--- src/rtl/seq_divider_if.sv ---
// Handshake and data bundle for the sequential divider: requests flow master -> slave,
// status and results flow back.
interface seq_divider_if #(
    parameter int N_WIDTH = 10,
    parameter int D_WIDTH = 8
);
    logic               start;
    logic               is_signed;
    logic [N_WIDTH-1:0] numerator;
    logic [D_WIDTH-1:0] denominator;
    logic               busy;
    logic               done;
    logic [N_WIDTH-1:0] quotient;
    logic [D_WIDTH-1:0] remain;
    logic               div_by_zero;
    logic               overflow;

    modport master (
        output start, is_signed, numerator, denominator,
        input  busy, done, quotient, remain, div_by_zero, overflow
    );

    modport slave (
        input  start, is_signed, numerator, denominator,
        output busy, done, quotient, remain, div_by_zero, overflow
    );
endinterface

--- src/rtl/seq_divider.sv ---
// Multi-cycle restoring divider: one quotient bit per clock on operand magnitudes,
// followed by a sign-fix cycle. Handles runtime signed mode, zero divide and min/-1.
module seq_divider #(
    parameter int N_WIDTH = 10,
    parameter int D_WIDTH = 8
) (
    input logic          clk,
    input logic          rst,
    seq_divider_if.slave bus
);
    localparam int CW = (N_WIDTH > 2) ? $clog2(N_WIDTH) : 1;

    typedef enum logic [1:0] {IDLE, CALC, FIX, DONE} state_t;

    function automatic logic [N_WIDTH-1:0] neg_n(input logic [N_WIDTH-1:0] v);
        return ~v + N_WIDTH'(1);
    endfunction

    function automatic logic [D_WIDTH-1:0] neg_d(input logic [D_WIDTH-1:0] v);
        return ~v + D_WIDTH'(1);
    endfunction

    state_t             state_q, state_d;
    logic [CW-1:0]      cnt_q, cnt_d;
    logic [N_WIDTH-1:0] quo_q, quo_d;
    logic [D_WIDTH-1:0] den_q, den_d;
    logic [D_WIDTH-1:0] rem_q, rem_d;
    logic               negq_q, negq_d;
    logic               negr_q, negr_d;
    logic               ovfc_q, ovfc_d;
    logic [N_WIDTH-1:0] quotient_q, quotient_d;
    logic [D_WIDTH-1:0] remain_q, remain_d;
    logic               dbz_q, dbz_d;
    logic               ovf_q, ovf_d;

    logic               n_neg, d_neg, is_min_n, is_m1_d;
    logic [N_WIDTH-1:0] n_mag;
    logic [D_WIDTH-1:0] d_mag;
    logic [D_WIDTH:0]   trial, diff;

    assign n_neg    = bus.is_signed & bus.numerator[N_WIDTH-1];
    assign d_neg    = bus.is_signed & bus.denominator[D_WIDTH-1];
    assign n_mag    = n_neg ? neg_n(bus.numerator) : bus.numerator;
    assign d_mag    = d_neg ? neg_d(bus.denominator) : bus.denominator;
    assign is_min_n = (bus.numerator == {1'b1, {(N_WIDTH-1){1'b0}}});
    assign is_m1_d  = (bus.denominator == {D_WIDTH{1'b1}});

    // Shift the next numerator bit into the partial remainder; a negative difference means restore.
    assign trial = {rem_q, quo_q[N_WIDTH-1]};
    assign diff  = trial - {1'b0, den_q};

    always_comb begin
        state_d    = state_q;
        cnt_d      = cnt_q;
        quo_d      = quo_q;
        den_d      = den_q;
        rem_d      = rem_q;
        negq_d     = negq_q;
        negr_d     = negr_q;
        ovfc_d     = ovfc_q;
        quotient_d = quotient_q;
        remain_d   = remain_q;
        dbz_d      = dbz_q;
        ovf_d      = ovf_q;
        case (state_q)
            IDLE, DONE: begin
                state_d = IDLE;
                if (bus.start) begin
                    dbz_d  = 1'b0;
                    ovf_d  = 1'b0;
                    quo_d  = n_mag;
                    den_d  = d_mag;
                    rem_d  = '0;
                    negq_d = n_neg ^ d_neg;
                    negr_d = n_neg;
                    ovfc_d = bus.is_signed & is_min_n & is_m1_d;
                    cnt_d  = CW'(N_WIDTH - 1);
                    if (bus.denominator == '0) begin
                        state_d    = DONE;
                        quotient_d = '1;
                        remain_d   = '0;
                        dbz_d      = 1'b1;
                    end else begin
                        state_d = CALC;
                    end
                end
            end
            CALC: begin
                if (diff[D_WIDTH]) begin
                    rem_d = trial[D_WIDTH-1:0];
                    quo_d = {quo_q[N_WIDTH-2:0], 1'b0};
                end else begin
                    rem_d = diff[D_WIDTH-1:0];
                    quo_d = {quo_q[N_WIDTH-2:0], 1'b1};
                end
                cnt_d = cnt_q - CW'(1);
                if (cnt_q == '0) begin
                    state_d = FIX;
                end
            end
            FIX: begin
                quotient_d = negq_q ? neg_n(quo_q) : quo_q;
                remain_d   = negr_q ? neg_d(rem_q) : rem_q;
                ovf_d      = ovfc_q;
                state_d    = DONE;
            end
            default: state_d = IDLE;
        endcase
    end

    always_ff @(posedge clk) begin
        if (rst) begin
            state_q    <= IDLE;
            cnt_q      <= '0;
            quo_q      <= '0;
            den_q      <= '0;
            rem_q      <= '0;
            negq_q     <= 1'b0;
            negr_q     <= 1'b0;
            ovfc_q     <= 1'b0;
            quotient_q <= '0;
            remain_q   <= '0;
            dbz_q      <= 1'b0;
            ovf_q      <= 1'b0;
        end else begin
            state_q    <= state_d;
            cnt_q      <= cnt_d;
            quo_q      <= quo_d;
            den_q      <= den_d;
            rem_q      <= rem_d;
            negq_q     <= negq_d;
            negr_q     <= negr_d;
            ovfc_q     <= ovfc_d;
            quotient_q <= quotient_d;
            remain_q   <= remain_d;
            dbz_q      <= dbz_d;
            ovf_q      <= ovf_d;
        end
    end

    assign bus.busy        = (state_q == CALC) || (state_q == FIX);
    assign bus.done        = (state_q == DONE);
    assign bus.quotient    = quotient_q;
    assign bus.remain      = remain_q;
    assign bus.div_by_zero = dbz_q;
    assign bus.overflow    = ovf_q;
endmodule

--- src/flat_wrapper.sv ---
// flat-port wrapper written by rule: the top's interface ports become plain ports
module seq_divider_flat 
#(
    parameter int N_WIDTH = 10,
    parameter int D_WIDTH = 8
)
  (clk, rst, bus_start, bus_is_signed, bus_numerator, bus_denominator, bus_busy, bus_done, bus_quotient, bus_remain, bus_div_by_zero, bus_overflow);
  seq_divider_if #(.N_WIDTH(N_WIDTH), .D_WIDTH(D_WIDTH)) bus_i ();
  input logic clk;
  input logic rst;
  input wire logic [$bits(bus_i.start)-1:0] bus_start;
  input wire logic [$bits(bus_i.is_signed)-1:0] bus_is_signed;
  input wire logic [$bits(bus_i.numerator)-1:0] bus_numerator;
  input wire logic [$bits(bus_i.denominator)-1:0] bus_denominator;
  output wire logic [$bits(bus_i.busy)-1:0] bus_busy;
  output wire logic [$bits(bus_i.done)-1:0] bus_done;
  output wire logic [$bits(bus_i.quotient)-1:0] bus_quotient;
  output wire logic [$bits(bus_i.remain)-1:0] bus_remain;
  output wire logic [$bits(bus_i.div_by_zero)-1:0] bus_div_by_zero;
  output wire logic [$bits(bus_i.overflow)-1:0] bus_overflow;
  assign bus_i.start = bus_start;
  assign bus_i.is_signed = bus_is_signed;
  assign bus_i.numerator = bus_numerator;
  assign bus_i.denominator = bus_denominator;
  assign bus_busy = bus_i.busy;
  assign bus_done = bus_i.done;
  assign bus_quotient = bus_i.quotient;
  assign bus_remain = bus_i.remain;
  assign bus_div_by_zero = bus_i.div_by_zero;
  assign bus_overflow = bus_i.overflow;
  seq_divider #(.N_WIDTH(N_WIDTH), .D_WIDTH(D_WIDTH)) u_core (.clk(clk), .rst(rst), .bus(bus_i));
endmodule
--- config.mk ---
export PLATFORM = ihp-sg13g2
export DESIGN_NAME = seq_divider_flat
export DESIGN_NICKNAME = d
export VERILOG_FILES = /design/src/rtl/seq_divider_if.sv /design/src/rtl/seq_divider.sv /design/src/flat_wrapper.sv
export SDC_FILE = /design/constraint.sdc
export NUM_CORES = 1
export LEC_CHECK = 0
export ABC_AREA = 1
export BUFFER_PORTS_ARGS = -buffer_cell sg13g2_buf_4
export CORE_UTILIZATION = 50
export DETAILED_ROUTE_END_ITERATION = 16
export PLACE_DENSITY = 0.68
export SLEW_MARGIN = 20
export SYNTH_ARGS = -nofsm -noshare
export SYNTH_HDL_FRONTEND = slang
export SYNTH_SLANG_ARGS = --single-unit
--- constraint.sdc ---
create_clock -name clk -period 2.75 [get_ports clk]
set_input_delay 0.1375 -clock clk [delete_from_list [all_inputs] [get_ports clk]]
set_output_delay 0.1375 -clock clk [all_outputs]
set_load 0.02 [all_outputs]
After elaboration in Yosys (flattened, before gate mapping)
Cells that the tools add are included.
Widths: inputs -> output; s select.

operators by class
  $add $sub $neg = 6
  bitwise logic cells = 9
  muxes and demuxes = 25
  reduce and logical (&&, ||, !) cells = 11
  equality and inequality tests = 8

operators by type and width
  kind                   number
  $mux 10                5
  $mux 8                 6
  $pmux 10 s2            2
  $pmux 8 s2             2
  $add 10x1->10 const B  2
  $not 10->10            2
  $add 8x1->8 const B    2
  $not 8->8              2
  $eq 10x10->1 const B   1
  $sub 9x8->9            1
  $eq 8x8->1 const B     1
  $logic_not 8->1        1
  $pmux 4 s2             1
  $mux 2                 3
  $pmux 2 s3             1
  $reduce_and 2->1       3
  $and 1x1->1            4
  $eq 2x2->1 const B     2
  $logic_not 4->1        1
  $mux 4                 1
  $ne 2x1->1 const B     2
  $reduce_bool 2->1      2
  $sub 4x1->4 const B    1
  $mux 1                 3
  8 further kinds        8

word-level totals
  bits in registers = 55
  output and inout bits = 22
  logic and storage cells = 71

Longest topological paths before layout
Gate-level depths: netlist of run 1.

  depth after elaboration = 5
  gate-level depth with buffers = 22
  mapped depth without buffers = 22

Worst setup path before layout of run 1
OpenSTA, ideal clock, no wires.

  path type = flip-flop to flip-flop
  start point = register u_core.rem_q[0]
  end point = register u_core.rem_q[4]
  arrival time = 1.400 ns
  required time = 2.625 ns
  slack = 1.225 ns
  cell stages (with the launch flop) = 21
  setup time = 0.125 ns
  period minus slack after synthesis = 1.525 ns
  cell sequence = dfrbpq_1 -> nor2_2 -> o21ai_1 -> nand2_2 -> nand2_2 -> nand2_2 -> nand2_2 -> nand2_2 -> nand2_2 -> nand2_2 -> nand2_2 -> nand2_2 -> nand2_2 -> nand2_2 -> nand3_1 -> nand2_2 -> inv_4 -> nand2_2 -> nor2_2 -> nor2_1 -> a21oi_2

between the ends
  cells in the longest elaborated chain, start to end = 3

RTL lines
  item                      RTL line            RTL
  start: declaration        seq_divider.sv:27   logic [D_WIDTH-1:0] rem_q, rem_d;
  start signal: assignment  seq_divider.sv:130  rem_q <= rem_d;
  $sub 9x8->9               seq_divider.sv:50   assign diff = trial - {1'b0, den_q};
  $mux 8                    seq_divider.sv:89   if (diff[D_WIDTH]) begin
  $pmux 8 s2                seq_divider.sv:65   case (state_q)

No other way between the ends.
A chain may end at the register's enable or synchronous reset.

Worst setup path in the final report of run 1
Same ends and word-level chain as after synthesis.

==> out/results.tsv, run 1 <==
stage	metric	value	unit
clock_network	clkTransAtPathRegs	0.06	ns
clock_network	cts_tree	built	
worst_setup_path	cp-end-kind	flip-flop	
synth	syn_inst	434	
die	dieArea	0.02086	sq mm
sta	clock_skew	0.008401	ns
drt	drtPass1Iterations	4	
final_layout	synthToLayoutAreaGrowth	20.21	%
min_path	min_path_type	input port to flip-flop	
sta	maxSlewHeadroom	0.8535	
die	die_h	144.4	microns
die	taps	0	
drt	drt_iter0_drc	198	
pwr	powerDensity	317.6	mW/mm^2
clock_network	cts_hold_buf	0	
global_routing	antenna_found_initial	0	
worst_setup_path	worstPathMaxFanout	8	
clock_network	cts_buffer_depth	2	
worst_setup_path	reg2reg_from	u_core.rem_q[0]$_SDFFE_PP0P_	
synth	ys_seq_area_frac	0.4500	
drt	viasPerCell	5.536	
worst_setup_path	reg2reg_depth	22	
global_routing	overflow	0	
sta	worstMarginPinSlew	0.3673	ns
worst_setup_path	arrival	1.95	ns
die	start_util	0.5192	
clock_network	cts_setup_buffers	0	
sta	rsz0062_at_grt	false	
drt	wl_per_cell	20.07	microns
global_routing	grt_pass1_vias	3097	
final_layout	antenna_cells	0	
final_layout	nNetsFinal	572	
min_path	holdPathStages	2	
drt	wirelength	11020	microns
die	die_w	144.4	microns
worst_setup_path	worstPathCellList	nor2_2 > o21ai_1 > nand2_2 > nand2_2 > nand2_2 > nand2_2 > nand2_2 > nand2_2 > nand2_2 > nand2_2 > nand2_2 > nand2_2 > nand2_2 > nand2_1 > nand2_1 > nand2_2 > buf_1 > inv_4 > nand2_2 > nor2_2 > nor2_1 > a21oi_2	
clock_network	cts_resized	0	
clock_network	clock-sinks	55	
synth	syn-cell-area	0.005988	sq mm
pwr	power	2.286	mW
synth	synth-seq-cells	55	
worst_setup_path	critPathKind	flip-flop to flip-flop	
final_layout	layout_common_cells	a21oi_1 (76), o21ai_1 (55), dfrbpq_1 (55), tiehi (55), nand2_1 (54)	
drt	drc	0	
worst_setup_path	reg2reg_to	u_core.rem_q[4]$_SDFFE_PP0P_	
place	gp_congestion	0.5014	
worst_setup_path	worst_path_largest_cell_delay	0.29	ns
min_path	min_from	rst	
sta	hold_viol	0	
global_routing	grt_usage	0.07320	
sta	max_freq	0.5454	GHz
status	status	complete, no violations	
clock_network	cts_root_buf	buf_4	
pwr	peakVddDrop	0.002592	V
drt	ant_nets	0	
final_layout	n_fill_cell	642	
global_routing	grt_start_max_net_pins	9	
clock_network	worstSkewPairLatency	0.24	ns
sta	min_period	1.833	ns
synth	synth_warnings	1	
global_routing	grt_pass1_wl	17940	microns
worst_setup_path	required	2.87	ns
place	hpwl	8775	microns
clock_network	cts-buffers-inserted	9	
die	core_area	0.01153	sq mm
min_path	min_to	u_core.quo_q[9]$_SDFFE_PP0P_	
final_layout	final_common_cell	a21oi_1	
sta	setup_tns	0	ns
drt	vias	3039	
synth	syn_avg_cell_area	13.80	sq um
job	max_cap_viol_count	0	
sta	fin_crit_sh	0.6667	
worst_setup_path	cp-start-kind	flip-flop	
synth	yosysUniqueCellTypes	25	
place	port_buffers	43	
pwr	p_leak	297.7	nW
worst_setup_path	rrSetupSlack	0.92	ns
sta	drv_fanout	0	
worst_setup_path	cp_common_cell	nand2_2	
worst_setup_path	slowest_stage	dfrbpq_1	
die	ios	44	
clock_network	h-tree-depth	3	
sta	final-setup-viol-count	0	
final_layout	layout-drive-gt1-share	0.1512	
die	rows	28	
sta	drv_slew	0	
[per-layer routing]
metal   part of all wire  wire (microns)  global-route usage
Metal5                 0               0                   0
Metal4             0.017             182            0.001096
Metal3              0.49            5349              0.1263
Metal2              0.50            5487              0.1705
[Yosys cell counts]
library cell  count  area, sq um
dfrbpq_1         55         2694
a22oi_1           5        54.24
inv_1            42        228.6
and2_1            1        9.072
inv_2             2        14.52
nor3_1           16        145.2
a21o_1            1        12.70
a21oi_1          76        689.5
buf_1            16        116.1
nor2b_1           4        36.29
a21oi_2           5        72.58
nand4_1           1        10.89
nand3b_1          7        88.91
nand3_1          12        108.9
nor2_2            5        54.43
nor2_1           32        232.2
o21ai_1          55        499.0
nand2_1          54        391.9
xor2_1            3        43.55
or2_1             1        9.072
xnor2_1          13        188.7
tiehi             1        7.258
inv_4             3        32.66
nand2_2          16        174.2
nand2b_1          8        72.58
[through the flow]
stage | hold slack, ns | area (sq um) | worst slack (ns) | instances | util
finish | 0.04313 | 7198 | 0.9166 | 549 | 0.6241
global route | 0.02681 | 7198 | 0.7425 | 549 | 0.6241
CTS | 0.03340 | 7198 | 0.9213 | 549 | 0.6241
detailed placement | 0.2932 | 7062 | 0.9339 | 539 | 0.6123
global placement | 0.2897 | 7062 | 1.004 | 539 | 0.6123
floorplan | 0.2515 | 6379 | 1.225 | 488 | -
[cells by family after synthesis]
family,Yosys count,synth area share
xor+xnor,16,0.03879
other cells,1,0.001212
compound gates,142,0.2218
flops,55,0.4500
simple gates,157,0.2227
buf+inv,63,0.06546
[flip-flops by register name, indices dropped and copies added, names as in the netlist]
signal                  flops
u_core.bus.remain           8
u_core.quo_q               10
u_core.bus.div_by_zero      1
u_core.state_q              2
u_core.bus.quotient        10
u_core.cnt_q                4
u_core.ovfc_q               1
u_core.den_q                8
u_core.bus.overflow         1
u_core.negq_q               1
u_core.rem_q                8
u_core.negr_q               1
[report_power, final]
| part | internal, mW | switching [mW] | total [mW] |
|---|---|---|---|
| combinational | 0.253 | 0.417 | 0.670 |
| clock | 0.122 | 0.170 | 0.292 |
| sequential | 1.25 | 0.0771 | 1.32 |
| total | 1.62 | 0.664 | 2.29 |
[worst max-delay path, delay by kind of cell, from the launching register on]
kind / cells / cell delay [ns]
flip-flops: 1 / 0.29
buffers and inverters: 2 / 0.24
AND/OR/NAND/NOR: 18 / 0.98
AO/OA/AOI/OAI: 2 / 0.22
[area by class of cell]
cell class | instances | area [sq um] | share of cell area
Multi-Input combinational cell | 315 | 2894 | 0.4021
Timing Repair Buffer | 67 | 798.3 | 0.1109
Clock buffer | 9 | 130.6 | 0.01815
Clock inverter | 1 | 5.443 | 0.0007562
Sequential cell | 55 | 2694 | 0.3743
Tie cell | 55 | 399.2 | 0.05546
Inverter | 47 | 275.8 | 0.03832
[worst max-delay path by stage]
stage / startpoint / depth (start not counted) / endpoint / slack, ns
after floorplan: u_core.rem_q[0]$_SDFFE_PP0P_ / 20 / u_core.rem_q[4]$_SDFFE_PP0P_ / 1.22
after global placement: u_core.rem_q[0]$_SDFFE_PP0P_ / 22 / u_core.rem_q[4]$_SDFFE_PP0P_ / 1.00
after detailed placement: u_core.rem_q[0]$_SDFFE_PP0P_ / 22 / u_core.rem_q[4]$_SDFFE_PP0P_ / 0.93
after CTS: u_core.rem_q[0]$_SDFFE_PP0P_ / 22 / u_core.rem_q[4]$_SDFFE_PP0P_ / 0.92
after global routing: u_core.rem_q[0]$_SDFFE_PP0P_ / 21 / u_core.rem_q[0]$_SDFFE_PP0P_ / 0.74
final: u_core.rem_q[0]$_SDFFE_PP0P_ / 22 / u_core.rem_q[4]$_SDFFE_PP0P_ / 0.92
Note: power is estimated with default switching activity, not from simulation.
==> run 2, diff against run 1 <==
==> constraint.sdc (replaced) <==
create_clock -name clk -period 1.8 [get_ports clk]
set_input_delay 0.09 -clock clk [delete_from_list [all_inputs] [get_ports clk]]
set_output_delay 0.09 -clock clk [all_outputs]
set_load 0.02 [all_outputs]
==> out/results.tsv, run 2 (synthesized netlist as in run 1, its figures left out) <==
stage	metric	value	unit
final_layout	register_area	0.002700	sq mm
drt	vias	3084	
place	dpl_cell_area	0.007111	sq mm
sta	drv_fanout	0	
die	ios	44	
pwr	p_sw_frac	0.2895	
clock_network	clkTransAtPathRegs	0.05	ns
clock_network	worstSkewPairLatency	0.23	ns
final_layout	layout-drive-gt1-share	0.1634	
sta	maxSlewHeadroom	0.8791	
worst_setup_path	required	1.90	ns
pwr	p_int	2.509	mW
drt	drc	0	
sta	fin_crit_sh	0.8999	
drt	drtPass1Iterations	4	
die	rows	28	
sta	clock_skew	0.008047	ns
global_routing	grt_pass1_vias	3125	
final_layout	synthToLayoutAreaGrowth	21.42	%
drt	viasPerCell	5.537	
die	core_area	0.01153	sq mm
clock_network	cts_buffer_depth	2	
sta	hold_ws	0.04687	ns
die	die_w	144.4	microns
clock_network	h-tree-depth	3	
worst_setup_path	worstPathMaxFanout	4	
final_layout	nNetsFinal	580	
pwr	clkPwrFrac	0.125	
drt	wirelength	11230	microns
global_routing	grt_start_max_net_pins	9	
pwr	p_leak	293.7	nW
place	port_buffers	43	
sta	min_period	1.620	ns
drt	drt_iter0_drc	170	
pwr	peakVddDrop	0.01104	V
status	status	complete, no violations	
sta	final-setup-viol-count	0	
pwr	p_comb_frac	0.304	
die	taps	0	
die	die_h	144.4	microns
place	hpwl	9008	microns
global_routing	overflow	0	
final_layout	stdcell_area	0.007270	sq mm
pwr	power	3.531	mW
worst_setup_path	cp-start-kind	flip-flop	
worst_setup_path	critPathKind	flip-flop to flip-flop	
job	max_cap_viol_count	0	
clock_network	cts_hold_buf	0	
sta	rsz0062_at_grt	false	
final_layout	antenna_cells	0	
place	gp_congestion	0.5070	
clock_network	cts_tree	built	
final_layout	layout_common_cells	a21oi_1 (76), o21ai_1 (55), tiehi (55)	
drt	ant_nets	0	
die	dieArea	0.02086	sq mm
clock_network	clock-sinks	55	
clock_network	cts-buffers-inserted	9	
global_routing	grt_pass1_wl	18190	microns
final_layout	multi_input_area	0.002894	sq mm
final_layout	n_fill_cell	645	
final_layout	final_common_cell	a21oi_1	
worst_setup_path	cp-end-kind	flip-flop	
clock_network	cts_root_buf	buf_4	
pwr	switching_power	1.022	mW
sta	worstMarginPinSlew	0.3033	ns
pwr	seqPwrFrac	0.571	
global_routing	antenna_found_initial	0	
sta	hold_viol	0	
sta	setup_tns	0	ns
min_path	min_path_type	input port to flip-flop	
global_routing	grt_usage	0.07400	
worst_setup_path	arrival	1.72	ns
die	start_util	0.5192	
pwr	powerDensity	485.7	mW/mm^2
sta	drv_slew	0	
drt	wl_per_cell	20.16	microns
sta	max_freq	0.6174	GHz
## run 2: path summary, 6_finish.rpt
path,startpoint,endpoint,slack (ns),depth (start not counted)
worst max-delay path,u_core.den_q[1]$_SDFFE_PP0P_,u_core.rem_q[6]$_SDFFE_PP0P_,0.18,21
worst min-delay path,bus_denominator[7],u_core.den_q[7]$_SDFFE_PP0P_,0.05,3
worst max register to register,u_core.den_q[1]$_SDFFE_PP0P_,u_core.rem_q[6]$_SDFFE_PP0P_,0.18,21
worst min register to register,u_core.bus.remain[4]$_SDFFE_PP0P_,u_core.bus.remain[4]$_SDFFE_PP0P_,0.31,2
## run 2: area by class of cell
type / instances / share of cell area
inverter: 47 / 0.03793
clock inverter: 1 / 0.0007487
tie: 55 / 0.05490
sequential: 55 / 0.3714
clock buffer: 9 / 0.01797
timing repair buffer: 75 / 0.1190
multi-input combinational: 315 / 0.3981
## run 2: repair_timing
item	4_1_cts	5_1_grt
gates resized for setup	0	4
endpoints found under the setup margin	0	7
setup buffers	0	2
## run 2: per-layer routing
layer	routed length (microns)	track usage
Metal2	5587	0.1742
Metal3	5356	0.1271
Metal4	273	0
Metal5	13	0
## run 2: worst max-delay path, stage by stage (launching register included)
cell and delay, ns:
dfrbpq_1 0.20, inv_2 0.04, nor2_2 0.06, o21ai_1 0.12, nand2_2 0.05, nand2_2 0.06, nand2_2 0.04, nand2_2 0.07
nand2_2 0.04, nand2_2 0.06, nand2_2 0.04, nand2_2 0.07, nand2_2 0.04, nand2_2 0.05, nand2_2 0.04, nand2_1 0.05
nand2_1 0.04, nand2_2 0.08, buf_2 0.11, a21oi_1 0.07, o21ai_1 0.06, a21oi_1 0.09
## run 2: per-stage QoR
stage,setup slack [ns],std cells,util
floorplan,0.2748,488,-
global placement,0.2051,545,0.6166
detailed placement,0.1005,545,0.6166
CTS,0.08142,555,0.6284
global route,0.005407,557,0.6304
finish,0.1802,557,0.6304
## run 2: power groups by stage
stage	registers, mW	clock network, mW	logic [mW]
detailed placement	2.04	0	1.04
global placement	2.04	0	1.01
global route	2.04	0.496	1.20
CTS	2.02	0.464	1.04
floorplan	2.04	0	0.717
finish	2.02	0.440	1.07
==> run 3, diff against run 2 <==
--- a/config.mk
+++ b/config.mk
@@ -7,9 +7,9 @@
 export LEC_CHECK = 0
 export ABC_AREA = 1
 export BUFFER_PORTS_ARGS = -buffer_cell sg13g2_buf_4
-export CORE_UTILIZATION = 50
+export CORE_UTILIZATION = 59
 export DETAILED_ROUTE_END_ITERATION = 16
-export PLACE_DENSITY = 0.68
+export PLACE_DENSITY = 0.79
 export SLEW_MARGIN = 20
 export SYNTH_ARGS = -nofsm -noshare
 export SYNTH_HDL_FRONTEND = slang
==> out/results.tsv, run 3 (synthesized netlist as in run 1, its figures left out) <==
stage	metric	value	unit
status	status	complete, no violations	
sta	worstMarginPinSlew	0.2762	ns
place	port_buffers	43	
place	dp.cells	544	
final_layout	stdcell_area	0.007290	sq mm
sta	hold_viol	0	
final_layout	layout-drive-gt1-share	0.1592	
pwr	p_leak	194.3	nW
clock_network	cts_tree	built	
sta	final-setup-viol-count	0	
die	dieArea	0.01843	sq mm
place	gp_congestion	0.5047	
final_layout	final_common_cell	a21oi_1	
drt	drt_iter0_drc	263	
sta	fin_crit_sh	0.9081	
place	hpwl	8810	microns
worst_setup_path	cp-start-kind	flip-flop	
drt	drc	0	
drt	ant_nets	0	
die	die_h	135.7	microns
sta	clock_skew	0.005386	ns
global_routing	grt_usage	0.08668	
pwr	peakVddDrop	0.01064	V
global_routing	antenna_found_initial	0	
drt	vias	3109	
clock_network	cts-buffers-inserted	9	
final_layout	utilization	0.7394	
sta	min_period	1.635	ns
place	dpl_cell_area	0.007103	sq mm
sta	drv_slew	0	
clock_network	worstSkewPairLatency	0.24	ns
worst_setup_path	worst_path_largest_cell_delay	0.22	ns
worst_setup_path	cp-end-kind	flip-flop	
final_layout	synthToLayoutAreaGrowth	21.76	%
global_routing	grt_pass1_vias	3172	
global_routing	overflow	0	
clock_network	clkTransAtPathRegs	0.05	ns
drt	wl_per_cell	19.84	microns
global_routing	grt_pass1_wl	18480	microns
die	ios	44	
worst_setup_path	cp_common_cell	nand2_2	
final_layout	nNetsFinal	582	
die	rows	26	
sta	max_freq	0.6118	GHz
drt	drtPass1Iterations	4	
die	die_w	135.7	microns
pwr	powerDensity	485.3	mW/mm^2
worst_setup_path	required	1.92	ns
min_path	min_path_type	input port to flip-flop	
sta	hold_ws	0.03165	ns
die	start_util	0.6073	
worst_setup_path	slowest_stage	dfrbpq_1	
job	max_cap_viol_count	0	
clock_network	h-tree-depth	3	
drt	wirelength	11090	microns
worst_setup_path	worstPathCellList	nor2_2 > o21ai_1 > nand2_2 > nand2_2 > nand2_2 > nand2_2 > nand2_2 > nand2_2 > nand2_2 > nand2_2 > nand2_2 > nand2_2 > nand2_2 > nand2_1 > nand2_1 > nand2_2 > buf_2 > nand2_1 > nand2_1 > nand3_1 > a21oi_1	
worst_setup_path	critPathKind	flip-flop to flip-flop	
final_layout	layout_common_cells	a21oi_1 (76), o21ai_1 (55), tiehi (55)	
drt	viasPerCell	5.562	
worst_setup_path	worstPathMaxFanout	4	
clock_network	cts_buffer_depth	2	
clock_network	clock-sinks	55	
die	core_area	0.009859	sq mm
final_layout	instances_no_fill	559	
clock_network	cts_root_buf	buf_4	
die	taps	0	
sta	maxSlewHeadroom	0.8898	
worst_setup_path	arrival	1.75	ns
sta	drv_fanout	0	
final_layout	antenna_cells	0	
global_routing	grt_start_max_net_pins	9	
[run 3: per-stage QoR]
stage / TNS [ns] / power, mW / setup slack [ns]
global route: -0.002085 / 3.737 / -0.002085
global placement: 0 / 3.039 / 0.2082
floorplan: 0 / 2.752 / 0.2748
finish: 0 / 3.538 / 0.1654
detailed placement: 0 / 3.069 / 0.1078
CTS: 0 / 3.513 / 0.08450
[run 3: per-layer routing]
| metal | vias to the layer above | routed length, microns | track usage | part of all wire |
|---|---|---|---|---|
| Metal5 | - | 0 | 0 | 0 |
| Metal4 | 0 | 343 | 0.002301 | 0.031 |
| Metal3 | 63 | 5041 | 0.1422 | 0.45 |
| Metal1 | 1686 | - | - | - |
| Metal2 | 1360 | 5705 | 0.2099 | 0.51 |
[run 3: area by class of cell]
| type | instances | area (sq um) |
|---|---|---|
| fillers | 485 | 2569 |
| repair buffers | 77 | 887.2 |
| inverters | 47 | 275.8 |
| clock buffers | 9 | 130.6 |
| clock inverters | 1 | 5.443 |
| flip-flops and latches | 55 | 2698 |
| multi-input cells | 315 | 2894 |
| tie cells | 55 | 399.2 |
[run 3: timing repair]
item	in CTS	in global routing
gates resized for setup	0	2
endpoints found under the hold margin	3	0
hold buffers	1	0
setup buffers	0	4
setup endpoints to repair	0	10
[run 3: path summary, 6_finish.rpt]
check | from | endpoint | slack [ns] | cells after the start
max | u_core.rem_q[0]$_SDFFE_PP0P_ | u_core.rem_q[0]$_SDFFE_PP0P_ | 0.17 | 21
min | bus_denominator[7] | u_core.den_q[7]$_SDFFE_PP0P_ | 0.03 | 3
max reg2reg | u_core.rem_q[0]$_SDFFE_PP0P_ | u_core.rem_q[0]$_SDFFE_PP0P_ | 0.17 | 21
min reg2reg | u_core.bus.remain[2]$_SDFFE_PP0P_ | u_core.bus.remain[2]$_SDFFE_PP0P_ | 0.31 | 2
[run 3: report_power, final]
part / switching [mW] / internal, mW
combinational: 0.654 / 0.416
clock: 0.260 / 0.186
sequential: 0.116 / 1.91
[run 3: worst max-delay path, delay by kind of cell (launching register included)]
family                 cells  cell delay (ns)
AOI/OAI and AO/OA          2             0.25
buffers and inverters      1             0.10
DFF                        1             0.22
and+or+nand+nor           18             0.97
